[src/rtl/imem_arbiter_pkg.sv]
// Shared definitions for the instruction-memory arbiter: FSM states,
// response owner tags, the default fault instruction and the address check.
package imem_arbiter_pkg;

  typedef enum logic [1:0] {
    ST_IDLE   = 2'd0,
    ST_SHARED = 2'd1,
    ST_LOCKED = 2'd2
  } arb_state_t;

  typedef enum logic {
    OWN_FETCH  = 1'b0,
    OWN_LOADER = 1'b1
  } owner_t;

  // addi x0, x0, 0 -- harmless filler returned for faulted fetches
  localparam logic [31:0] NOP_INST_DEFAULT = 32'h0000_0013;

  // A byte address faults when it is not word aligned or lies above the
  // last word of a memory with 2**aw words.
  function automatic logic addr_fault(input logic [31:0] addr, input int unsigned aw);
    logic [31:0] hi;
    hi = addr >> (aw + 32'd2);
    return (addr[1:0] != 2'b00) || (hi != 32'd0);
  endfunction

endpackage

[src/rtl/imem_arbiter_if.sv]
// Bus bundle between the two requesters, the arbiter and the memory port.
// slave: arbiter side. master: requesters plus memory side.
interface imem_arbiter_if #(
  parameter int ADDR_W = 7
);
  logic              f_req;
  logic [31:0]       f_addr;
  logic              f_gnt;
  logic              f_rvalid;
  logic [31:0]       f_rdata;
  logic              f_err;

  logic              l_req;
  logic              l_we;
  logic              l_lock;
  logic [31:0]       l_addr;
  logic [31:0]       l_wdata;
  logic              l_gnt;
  logic              l_rvalid;
  logic [31:0]       l_rdata;
  logic              l_err;

  logic              cpu_halt;

  logic              mem_en;
  logic              mem_we;
  logic [ADDR_W-1:0] mem_addr;
  logic [31:0]       mem_wdata;
  logic [31:0]       mem_rdata;

  modport slave (
    input  f_req, f_addr,
    output f_gnt, f_rvalid, f_rdata, f_err,
    input  l_req, l_we, l_lock, l_addr, l_wdata,
    output l_gnt, l_rvalid, l_rdata, l_err,
    output cpu_halt,
    output mem_en, mem_we, mem_addr, mem_wdata,
    input  mem_rdata
  );

  modport master (
    output f_req, f_addr,
    input  f_gnt, f_rvalid, f_rdata, f_err,
    output l_req, l_we, l_lock, l_addr, l_wdata,
    input  l_gnt, l_rvalid, l_rdata, l_err,
    input  cpu_halt,
    input  mem_en, mem_we, mem_addr, mem_wdata,
    output mem_rdata
  );
endinterface

[src/rtl/imem_addr_check.sv]
// Converts a requester byte address into a word index and a fault flag.
module imem_addr_check
  import imem_arbiter_pkg::*;
#(
  parameter int ADDR_W = 7
) (
  input  logic [31:0]       i_addr,
  output logic [ADDR_W-1:0] o_index,
  output logic              o_fault
);

  assign o_index = i_addr[ADDR_W+1:2];
  assign o_fault = addr_fault(i_addr, ADDR_W);

endmodule

[src/rtl/imem_arbiter.sv]
// Single-port instruction memory arbiter between CPU fetch and the loader.
// Grants are combinational; the response owner/fault tag is registered and
// steers the one-cycle-late memory read data back to the right requester.
module imem_arbiter
  import imem_arbiter_pkg::*;
#(
  parameter int          ADDR_W   = 7,
  parameter logic [31:0] NOP_INST = NOP_INST_DEFAULT
) (
  input  logic           clk,
  input  logic           rst,
  imem_arbiter_if.slave  bus
);

  arb_state_t        r_state;
  owner_t            r_last;
  logic              r_cpu_halt;
  logic              r_rsp_valid;
  owner_t            r_rsp_owner;
  logic              r_rsp_fault;
  logic              r_rsp_we;

  logic [ADDR_W-1:0] w_f_index;
  logic              w_f_fault;
  logic [ADDR_W-1:0] w_l_index;
  logic              w_l_fault;
  logic              w_f_gnt;
  logic              w_l_gnt;
  logic              w_mem_en;
  logic              w_mem_we;
  logic [ADDR_W-1:0] w_mem_addr;
  logic [31:0]       w_mem_wdata;
  logic              w_f_rvalid;
  logic              w_l_rvalid;

  imem_addr_check #(.ADDR_W(ADDR_W)) u_fetch_chk (
    .i_addr  (bus.f_addr),
    .o_index (w_f_index),
    .o_fault (w_f_fault)
  );

  imem_addr_check #(.ADDR_W(ADDR_W)) u_loader_chk (
    .i_addr  (bus.l_addr),
    .o_index (w_l_index),
    .o_fault (w_l_fault)
  );

  // Arbitration: loader owns the port while locked, otherwise round-robin on conflict
  always_comb begin
    w_f_gnt = 1'b0;
    w_l_gnt = 1'b0;
    if (rst) begin
      w_f_gnt = 1'b0;
      w_l_gnt = 1'b0;
    end else if (r_state == ST_LOCKED) begin
      w_l_gnt = bus.l_req;
    end else if (bus.f_req && bus.l_req) begin
      if (r_last == OWN_LOADER) begin
        w_f_gnt = 1'b1;
      end else begin
        w_l_gnt = 1'b1;
      end
    end else begin
      w_f_gnt = bus.f_req;
      w_l_gnt = bus.l_req;
    end
  end

  // Memory port drive: only granted, non-faulting accesses reach the memory
  always_comb begin
    w_mem_en    = 1'b0;
    w_mem_we    = 1'b0;
    w_mem_addr  = '0;
    w_mem_wdata = 32'd0;
    if (w_l_gnt && !w_l_fault) begin
      w_mem_en    = 1'b1;
      w_mem_we    = bus.l_we;
      w_mem_addr  = w_l_index;
      w_mem_wdata = bus.l_wdata;
    end else if (w_f_gnt && !w_f_fault) begin
      w_mem_en    = 1'b1;
      w_mem_we    = 1'b0;
      w_mem_addr  = w_f_index;
      w_mem_wdata = bus.l_wdata;
    end else begin
      w_mem_en    = 1'b0;
    end
  end

  // Ownership FSM, round-robin history, halt output and response tag
  always_ff @(posedge clk or posedge rst) begin
    if (rst) begin
      r_state     <= ST_IDLE;
      r_last      <= OWN_LOADER;
      r_cpu_halt  <= 1'b0;
      r_rsp_valid <= 1'b0;
      r_rsp_owner <= OWN_FETCH;
      r_rsp_fault <= 1'b0;
      r_rsp_we    <= 1'b0;
    end else begin
      r_rsp_valid <= w_f_gnt | w_l_gnt;
      r_rsp_owner <= w_l_gnt ? OWN_LOADER : OWN_FETCH;
      r_rsp_fault <= (w_l_gnt & w_l_fault) | (w_f_gnt & w_f_fault);
      r_rsp_we    <= w_l_gnt & bus.l_we;
      if (w_l_gnt) begin
        r_last <= OWN_LOADER;
      end else if (w_f_gnt) begin
        r_last <= OWN_FETCH;
      end else begin
        r_last <= r_last;
      end
      case (r_state)
        ST_IDLE, ST_SHARED: begin
          if (w_l_gnt && bus.l_lock) begin
            r_state    <= ST_LOCKED;
            r_cpu_halt <= 1'b1;
          end else if (w_f_gnt || w_l_gnt) begin
            r_state    <= ST_SHARED;
            r_cpu_halt <= 1'b0;
          end else begin
            r_state    <= r_state;
            r_cpu_halt <= 1'b0;
          end
        end
        ST_LOCKED: begin
          if (!bus.l_lock) begin
            r_state    <= ST_SHARED;
            r_cpu_halt <= 1'b0;
          end else begin
            r_state    <= ST_LOCKED;
            r_cpu_halt <= 1'b1;
          end
        end
        default: begin
          r_state    <= ST_IDLE;
          r_cpu_halt <= 1'b0;
        end
      endcase
    end
  end

  assign w_f_rvalid = r_rsp_valid && (r_rsp_owner == OWN_FETCH);
  assign w_l_rvalid = r_rsp_valid && (r_rsp_owner == OWN_LOADER);

  assign bus.f_gnt     = w_f_gnt;
  assign bus.l_gnt     = w_l_gnt;
  assign bus.mem_en    = w_mem_en;
  assign bus.mem_we    = w_mem_we;
  assign bus.mem_addr  = w_mem_addr;
  assign bus.mem_wdata = w_mem_wdata;
  assign bus.cpu_halt  = r_cpu_halt;

  assign bus.f_rvalid = w_f_rvalid;
  assign bus.f_err    = w_f_rvalid & r_rsp_fault;
  assign bus.f_rdata  = !w_f_rvalid ? 32'd0 : (r_rsp_fault ? NOP_INST : bus.mem_rdata);

  assign bus.l_rvalid = w_l_rvalid;
  assign bus.l_err    = w_l_rvalid & r_rsp_fault;
  assign bus.l_rdata  = (w_l_rvalid && !r_rsp_fault && !r_rsp_we) ? bus.mem_rdata : 32'd0;

endmodule

[src/flat_wrapper.sv]
// flat-port wrapper written by rule: the top's interface ports become plain ports
module imem_arbiter_flat import imem_arbiter_pkg::*;
#(
  parameter int          ADDR_W   = 7,
  parameter logic [31:0] NOP_INST = NOP_INST_DEFAULT
)
  (clk, rst, bus_f_req, bus_f_addr, bus_f_gnt, bus_f_rvalid, bus_f_rdata, bus_f_err, bus_l_req, bus_l_we, bus_l_lock, bus_l_addr, bus_l_wdata, bus_l_gnt, bus_l_rvalid, bus_l_rdata, bus_l_err, bus_cpu_halt, bus_mem_en, bus_mem_we, bus_mem_addr, bus_mem_wdata, bus_mem_rdata);
  imem_arbiter_if #(.ADDR_W(ADDR_W)) bus_i ();
  input  logic clk;
  input  logic rst;
  input wire logic [$bits(bus_i.f_req)-1:0] bus_f_req;
  input wire logic [$bits(bus_i.f_addr)-1:0] bus_f_addr;
  output wire logic [$bits(bus_i.f_gnt)-1:0] bus_f_gnt;
  output wire logic [$bits(bus_i.f_rvalid)-1:0] bus_f_rvalid;
  output wire logic [$bits(bus_i.f_rdata)-1:0] bus_f_rdata;
  output wire logic [$bits(bus_i.f_err)-1:0] bus_f_err;
  input wire logic [$bits(bus_i.l_req)-1:0] bus_l_req;
  input wire logic [$bits(bus_i.l_we)-1:0] bus_l_we;
  input wire logic [$bits(bus_i.l_lock)-1:0] bus_l_lock;
  input wire logic [$bits(bus_i.l_addr)-1:0] bus_l_addr;
  input wire logic [$bits(bus_i.l_wdata)-1:0] bus_l_wdata;
  output wire logic [$bits(bus_i.l_gnt)-1:0] bus_l_gnt;
  output wire logic [$bits(bus_i.l_rvalid)-1:0] bus_l_rvalid;
  output wire logic [$bits(bus_i.l_rdata)-1:0] bus_l_rdata;
  output wire logic [$bits(bus_i.l_err)-1:0] bus_l_err;
  output wire logic [$bits(bus_i.cpu_halt)-1:0] bus_cpu_halt;
  output wire logic [$bits(bus_i.mem_en)-1:0] bus_mem_en;
  output wire logic [$bits(bus_i.mem_we)-1:0] bus_mem_we;
  output wire logic [$bits(bus_i.mem_addr)-1:0] bus_mem_addr;
  output wire logic [$bits(bus_i.mem_wdata)-1:0] bus_mem_wdata;
  input wire logic [$bits(bus_i.mem_rdata)-1:0] bus_mem_rdata;
  assign bus_i.f_req = bus_f_req;
  assign bus_i.f_addr = bus_f_addr;
  assign bus_f_gnt = bus_i.f_gnt;
  assign bus_f_rvalid = bus_i.f_rvalid;
  assign bus_f_rdata = bus_i.f_rdata;
  assign bus_f_err = bus_i.f_err;
  assign bus_i.l_req = bus_l_req;
  assign bus_i.l_we = bus_l_we;
  assign bus_i.l_lock = bus_l_lock;
  assign bus_i.l_addr = bus_l_addr;
  assign bus_i.l_wdata = bus_l_wdata;
  assign bus_l_gnt = bus_i.l_gnt;
  assign bus_l_rvalid = bus_i.l_rvalid;
  assign bus_l_rdata = bus_i.l_rdata;
  assign bus_l_err = bus_i.l_err;
  assign bus_cpu_halt = bus_i.cpu_halt;
  assign bus_mem_en = bus_i.mem_en;
  assign bus_mem_we = bus_i.mem_we;
  assign bus_mem_addr = bus_i.mem_addr;
  assign bus_mem_wdata = bus_i.mem_wdata;
  assign bus_i.mem_rdata = bus_mem_rdata;
  imem_arbiter #(.ADDR_W(ADDR_W), .NOP_INST(NOP_INST)) u_core (.clk(clk), .rst(rst), .bus(bus_i));
endmodule
[config.mk]
export PLATFORM = ihp-sg13g2
export DESIGN_NAME = imem_arbiter_flat
export DESIGN_NICKNAME = d
export VERILOG_FILES = /design/src/rtl/imem_arbiter_pkg.sv /design/src/rtl/imem_arbiter_if.sv /design/src/rtl/imem_addr_check.sv /design/src/rtl/imem_arbiter.sv /design/src/flat_wrapper.sv
export SDC_FILE = /design/constraint.sdc
export NUM_CORES = 1
export LEC_CHECK = 0
export BUFFER_PORTS_ARGS = -buffer_cell sg13g2_buf_4
export CAP_MARGIN = 20
export CORE_ASPECT_RATIO = 0.9
export CORE_MARGIN = 25
export CORE_UTILIZATION = 34
export CTS_CLUSTER_DIAMETER = 80
export DETAILED_ROUTE_END_ITERATION = 6
export PLACE_DENSITY_LB_ADDON = 0.15
export SLEW_MARGIN = 10
export SYNTH_ARGS = -nofsm -noshare
export SYNTH_HDL_FRONTEND = slang
export SYNTH_SLANG_ARGS = --single-unit
[constraint.sdc]
create_clock -name clk -period 1.2 [get_ports clk]
set_input_delay 0.06 -clock clk [delete_from_list [all_inputs] [get_ports clk]]
set_output_delay 0.06 -clock clk [all_outputs]
set_load 0.05 [all_outputs]
==> results.toml, run 1 <==
[outcome]
outcome = "finished, violations left"
violations = "negative setup slack"

[synthesis]
syn_avg_cell_area_sq_um = 11.6
netlist_area_sq_um = 2690
synth_top_area_share_pct = 22.6
ys_seq_area_share_pct = 14.6
synthDistinctLibCells = 26
yosys.area.top_type = "and2_1"
yosys_warnings = 1
synth_area_leaders = "and2_1, a21oi_2, dfrbpq_1, inv_1, buf_16"
syn_nets = 366
syn_inst = 232
synth_seq_cells = 8

[hold_path]
hp-class = "primary input to flip-flop"

[critical_path]
r2r_setup_slack_ns = 0.09
critPathArrivalTime_ns = 1.26
path_class = "flip-flop to output pin"
cp-start-kind = "flip-flop"
critical-path-slowest-cell = "dfrbpq_2"
max_stage_delay_ns = 0.19
timing.rr.end = "u_core.r_state[0]"
path_cells = "nand2b_2, nand3_1, nand4_1, buf_4, buf_8, buf_16, o21ai_1, buf_4"
r2r_start = "u_core.r_last"
worstPathRequired_ns = 1.14
crit_start = "u_core.r_state[0]"
rr_worst_depth = 7
endpoint = "bus_mem_addr[1]"
end_kind = "output pin"
path_common_cell = "buf_4"
critical_path.max_fanout = 8

[grt]
gr-total-overflow = 0
grt_first_pass_wirelength_microns = 23900
grt_max_degree = 9
grt_pass1_vias = 2655
antenna_found_initial = 0
track_usage_pct = 12.0

[detailed_routing]
wire_per_inst_microns = 40.9
first_iter_violations = 328
routed_wl_microns = 21000
antenna_left = 0
vias = 3005
routed_via_density = 5.86
firstDrtPassIters = 4
drc = 0

[power]
p_sw_w = 0.000477
p_leak_nw = 151
ir_drop_v = 0.00608
p_int_w = 0.000869
seq_power_share_pct = 30.5
power_density_nw_per_um2 = 195
clockPowerShare_pct = 11.8
pwr-share-comb_pct = 57.6
p_sw_share_pct = 35.4

[placement]
placed_cells = 497
dp_slack_ns = -0.140
hpwlAfterDp_microns = 14900
gp_congestion = 0.631
place_area_sq_um = 6240
port_buffers = 245

[layout]
utilization_pct = 93.6
num_antenna_cells = 0
synthToLayoutAreaGrowth_pct = 157
fin_area_sq_um = 6920
drive_above_1_share_pct = 62.8
fillerInstances = 153
instances_no_fill = 513
fin_nets = 649

[die]
fp.dieArea_sq_um = 19300
fp.dieW_microns = 144
ioPinCount = 246
start_util_pct = 36.4
taps = 0
row_count = 21
chipHeight_microns = 134
core-area_sq_um = 7390

[clock_network]
cts_made_buffers = 3
path_clk_slew_ns = 0.04
clkLatencyLatePin_ns = 0.17
clockRootBuffer = "buf_4"
cts_hold_buf = 0
cts_tree = "done"
clock_path_buffers = 2
cts.sinks = 8
h-tree-depth = 1

[sta]
fmax_mhz = 757
tightest_slew_ns = 0.232
hold_viol = 0
finalCritPeriodShare_pct = 110
rsz0062_at_grt = "true"
setup_violations = 39
drv_slew = 0
clock_skew_ns = 0.00630
fanout_violations = 0
timing.hold.ws_ns = 0.0475
maxSlewHeadroom_pct = 90.7
finalCriticalPeriod_ns = 1.32
finalWorstSetupSlack_ns = -0.121

[run]
cap_violations = 0
## how the worst min path moves through the flow
| stage | slack (ns) | depth (start not counted) | end | start |
|---|---|---|---|---|
| 3_5_place_dp | 0.22 | 2 | u_core.r_rsp_we | bus_l_we |
| 5_1_grt | 0.04 | 2 | u_core.r_rsp_we | bus_l_we |
| 2_1_floorplan | 0.14 | 1 | u_core.r_state[0] | bus_l_lock |
| 4_1_cts | 0.05 | 2 | u_core.r_rsp_we | bus_l_we |
| 3_3_place_gp | 0.22 | 2 | u_core.r_rsp_we | bus_l_we |
| 6_report | 0.05 | 2 | u_core.r_rsp_we | bus_l_we |
## synth_stat cells
| cell | number |
|---|---|
| inv_1 | 45 |
| nand2_1 | 2 |
| and3_1 | 2 |
| nand3_1 | 3 |
| and4_1 | 3 |
| buf_1 | 6 |
| nor4_1 | 4 |
| buf_16 | 3 |
| nor3_1 | 2 |
| a21o_1 | 1 |
| nor2b_1 | 1 |
| nand4_1 | 8 |
| nor2_1 | 11 |
| buf_2 | 1 |
| dfrbpq_1 | 8 |
| nand2b_1 | 2 |
| o21ai_1 | 9 |
| a21oi_1 | 8 |
| a221oi_1 | 1 |
| buf_8 | 2 |
| inv_4 | 1 |
| nor4_2 | 6 |
| a21oi_2 | 29 |
| nand3b_1 | 1 |
| buf_4 | 6 |
| and2_1 | 67 |
## worst max-delay path: cells and delay by family (launching register included)
family | cells | cell delay [ns]
AOI/OAI and AO/OA | 1 | 0.12
buffers and inverters | 4 | 0.47
and+or+nand+nor | 3 | 0.31
DFF | 1 | 0.19
## cells in the final DEF (no fill, tap or decap), drive strengths merged
| master | count |
|---|---|
| a21o | 1 |
| a21oi | 37 |
| a221oi | 1 |
| and2 | 67 |
| and3 | 2 |
| and4 | 3 |
| buf | 299 |
| dfrbpq | 8 |
| inv | 46 |
| nand2 | 2 |
| nand2b | 2 |
| nand3 | 3 |
| nand3b | 1 |
| nand4 | 8 |
| nor2 | 11 |
| nor2b | 1 |
| nor3 | 2 |
| nor4 | 10 |
| o21ai | 9 |
## through the flow
step / total power (W) / setup TNS, ns
floorplan: 0.000701 / -0.0182
global placement: 0.00111 / 0
detailed placement: 0.00113 / -1.76
CTS: 0.00129 / -0.551
global route: 0.00139 / -4.79
finish: 0.00135 / -2.84
## kinds of logic after synthesis
family	Yosys count	share of synthesized area (%)
buffers and inverters	64	21.5
flip-flops	8	14.6
AND/OR/NAND/NOR	112	41.5
AO/OA/AOI/OAI	48	22.4
## power groups by stage
stage / registers [W] / clock network, W / logic, W
after global placement: 0.000407 / 0 / 0.000700
after floorplan: 0.000408 / 0 / 0.000294
after detailed placement: 0.000409 / 0 / 0.000716
after global routing: 0.000413 / 0.000171 / 0.000808
after CTS: 0.000409 / 0.000148 / 0.000729
final: 0.000411 / 0.000159 / 0.000776
## sequential cells by signal, summed over array words and instances (netlist names)
signal               cells
u_core.r_state           2
u_core.bus.cpu_halt      1
u_core.r_last            1
u_core.r_rsp_fault       1
u_core.r_rsp_owner       1
u_core.r_rsp_valid       1
u_core.r_rsp_we          1
## timing repair
action | 4_1_cts | 5_1_grt
setup buffers | 7 | 7
pin swaps | 12 | 5
resized for setup | 43 | 33
endpoints found under the setup margin | 47 | 85
## layout make-up
class	instances	area, sq um	share of cell area (%)
clock buffers	3	43.5	0.629
inverters	46	256	3.70
multi-input cells	160	1760	25.5
flip-flops and latches	8	397	5.74
repair buffers	296	4460	64.4
## layer usage
metal / routed length, microns / vias to the layer above / track usage, %
Metal1: - / 1311 / -
Metal2: 9550 / 1480 / 29.5
Metal3: 9530 / 214 / 18.9
Metal4: 1890 / 0 / 0.719
Metal5: 0 / - / 0
No activity file was read; power rests on OpenSTA's default activity.
==> run 2: changes to the inputs <==
--- a/config.mk
+++ b/config.mk
@@ -13,6 +13,7 @@
 export CTS_CLUSTER_DIAMETER = 80
 export DETAILED_ROUTE_END_ITERATION = 6
 export PLACE_DENSITY_LB_ADDON = 0.15
+export RECOVER_POWER = 50
 export SLEW_MARGIN = 10
 export SYNTH_ARGS = -nofsm -noshare
 export SYNTH_HDL_FRONTEND = slang
==> run 2 against run 1 <==
  * The run still ends with negative setup slack unresolved
  * Setup slack got worse by 0.0038 ns
  * Clock skew barely moved
  * Global-route usage did not move
  * Maximum frequency fell by 0.28%
  * Clock power barely moved
  * Sequential share of layout area barely moved
  * Die area did not move
  * Cell area fell by 0.29%
  * Combinational power fell by 0.5%
  * Critical path type unchanged
  * Largest cell class unchanged
  * Largest power group unchanged
==> results.toml, run 2 (synthesis gave the netlist of run 1 again) <==
[sta]
fanout_violations = 0
drv_slew = 0
clock_skew_ns = 0.00604
rsz0062_at_grt = "true"
finalCriticalPeriod_ns = 1.33
finalCritPeriodShare_pct = 110
tightest_slew_ns = 0.246
finalWorstSetupSlack_ns = -0.125
setup_violations = 39
fmax_mhz = 755
hold_viol = 0
maxSlewHeadroom_pct = 90.2

[grt]
gr-total-overflow = 0
grt_first_pass_wirelength_microns = 23900
track_usage_pct = 12.0
antenna_found_initial = 0
grt_max_degree = 9
grt_pass1_vias = 2655

[critical_path]
cp-start-kind = "flip-flop"
worstPathRequired_ns = 1.14
end_kind = "output pin"
max_stage_delay_ns = 0.19
critical_path.max_fanout = 8
critical-path-slowest-cell = "dfrbpq_2"
critPathArrivalTime_ns = 1.27
path_cells = "nand2b_2, nand3_1, nand4_1, buf_4, buf_8, buf_16, o21ai_1, buf_4"
path_common_cell = "buf_4"
path_class = "flip-flop to output pin"

[clock_network]
cts.sinks = 8
h-tree-depth = 1
cts_tree = "done"
path_clk_slew_ns = 0.04
clkLatencyLatePin_ns = 0.17
clock_path_buffers = 2
clockRootBuffer = "buf_4"
cts_hold_buf = 0
cts_made_buffers = 3

[placement]
place_area_sq_um = 6240
gp_congestion = 0.631
hpwlAfterDp_microns = 14900
port_buffers = 245

[layout]
regArea_sq_um = 397
utilization_pct = 93.3
synthToLayoutAreaGrowth_pct = 156
num_antenna_cells = 0
final_cell_mix = "buf_4, and2_1, inv_1, buf_8, a21oi_2"
largest_reg_flops = 2
multi_input_area_sq_um = 1760
fin_area_sq_um = 6900
drive_above_1_share_pct = 62.2
fillerInstances = 157
final_common_cell = "buf_4"
fin_nets = 649
regMostFlops = "u_core.r_state"

[power]
ir_drop_v = 0.00603
seq_power_share_pct = 30.6
pwr-share-comb_pct = 57.5
clockPowerShare_pct = 11.9
p_leak_nw = 151
power_density_nw_per_um2 = 194
p_sw_w = 0.000475
p_int_w = 0.000866
p_sw_share_pct = 35.4

[detailed_routing]
wire_per_inst_microns = 40.8
first_iter_violations = 351
wl_metal3_microns = 9500
routed_via_density = 5.83
routed_wl_microns = 20900
route.metal4.wl_microns = 1870
firstDrtPassIters = 4
antenna_left = 0
metal2_length_microns = 9560
vias = 2992
drc = 0

[outcome]
outcome = "finished, violations left"
violations = "negative setup slack"

[die]
ioPinCount = 246
row_count = 21
start_util_pct = 36.4
chipHeight_microns = 134
core-area_sq_um = 7390
fp.dieArea_sq_um = 19300
fp.dieW_microns = 144
taps = 0

[run]
cap_violations = 0

[hold_path]
hp-class = "primary input to flip-flop"
## run 2: changes by cell type in the layout (fill, tap and decap cells not counted)
cell,previous run,this run
buf_1,26,28
nand2b_1,0,1
nand2b_2,2,1
buf_4,224,222
## run 2: path summary, 6_finish.rpt
check,start,end,cells after the start,slack (ns)
max reg2reg,u_core.r_last,u_core.r_state[0],7,0.09
min,bus_l_we,u_core.r_rsp_we,2,0.05
min reg2reg,u_core.r_last,u_core.r_last,2,0.38
min in group asynchronous,rst,u_core.r_state[0],2,0.30
max,u_core.r_state[0],bus_mem_addr[1],8,-0.13
max in group asynchronous,rst,u_core.r_rsp_valid,2,0.87
## run 2: worst max-delay path, delay by kind of cell (launching register included)
family / cells / cell delay [ns]
AO/OA/AOI/OAI: 1 / 0.13
AND/OR/NAND/NOR: 3 / 0.31
buffers and inverters: 4 / 0.47
flip-flops: 1 / 0.19
## run 2: repair_timing
action,4_1_cts,5_1_grt
pin swaps,12,5
setup buffers,7,7
endpoints found under the setup margin,47,85
resized for setup,43,33
## run 2: stage by stage
stage               hold slack [ns]  setup TNS [ns]  total power (W)  cells  setup WS (ns)
finish                       0.0474           -2.83          0.00134    513         -0.125
global route                 0.0442           -5.14          0.00139    513         -0.174
CTS                          0.0522          -0.551          0.00129    506        -0.0348
detailed placement            0.220           -1.76          0.00113    497         -0.140
global placement              0.219               0          0.00111    493         0.0592
floorplan                     0.140         -0.0182         0.000701    232       -0.00606
## run 2: routing by layer
metal,part of all wire (%),track usage [%]
Metal2,46,29.5
Metal3,45,18.9
Metal4,8.9,0.719
Metal5,0,0
## run 2: power groups by stage
stage / clock (W) / sequential (W) / combinational, W
floorplan: 0 / 0.000408 / 0.000294
global placement: 0 / 0.000407 / 0.000700
detailed placement: 0 / 0.000409 / 0.000716
CTS: 0.000148 / 0.000409 / 0.000729
global route: 0.000171 / 0.000412 / 0.000804
finish: 0.000159 / 0.000410 / 0.000772
## run 2: layout make-up
cell class / instances / share of cell area, %
repair buffers: 296 / 64.4
multi-input cells: 160 / 25.5
flip-flops and latches: 8 / 5.76
inverters: 46 / 3.71
clock buffers: 3 / 0.631
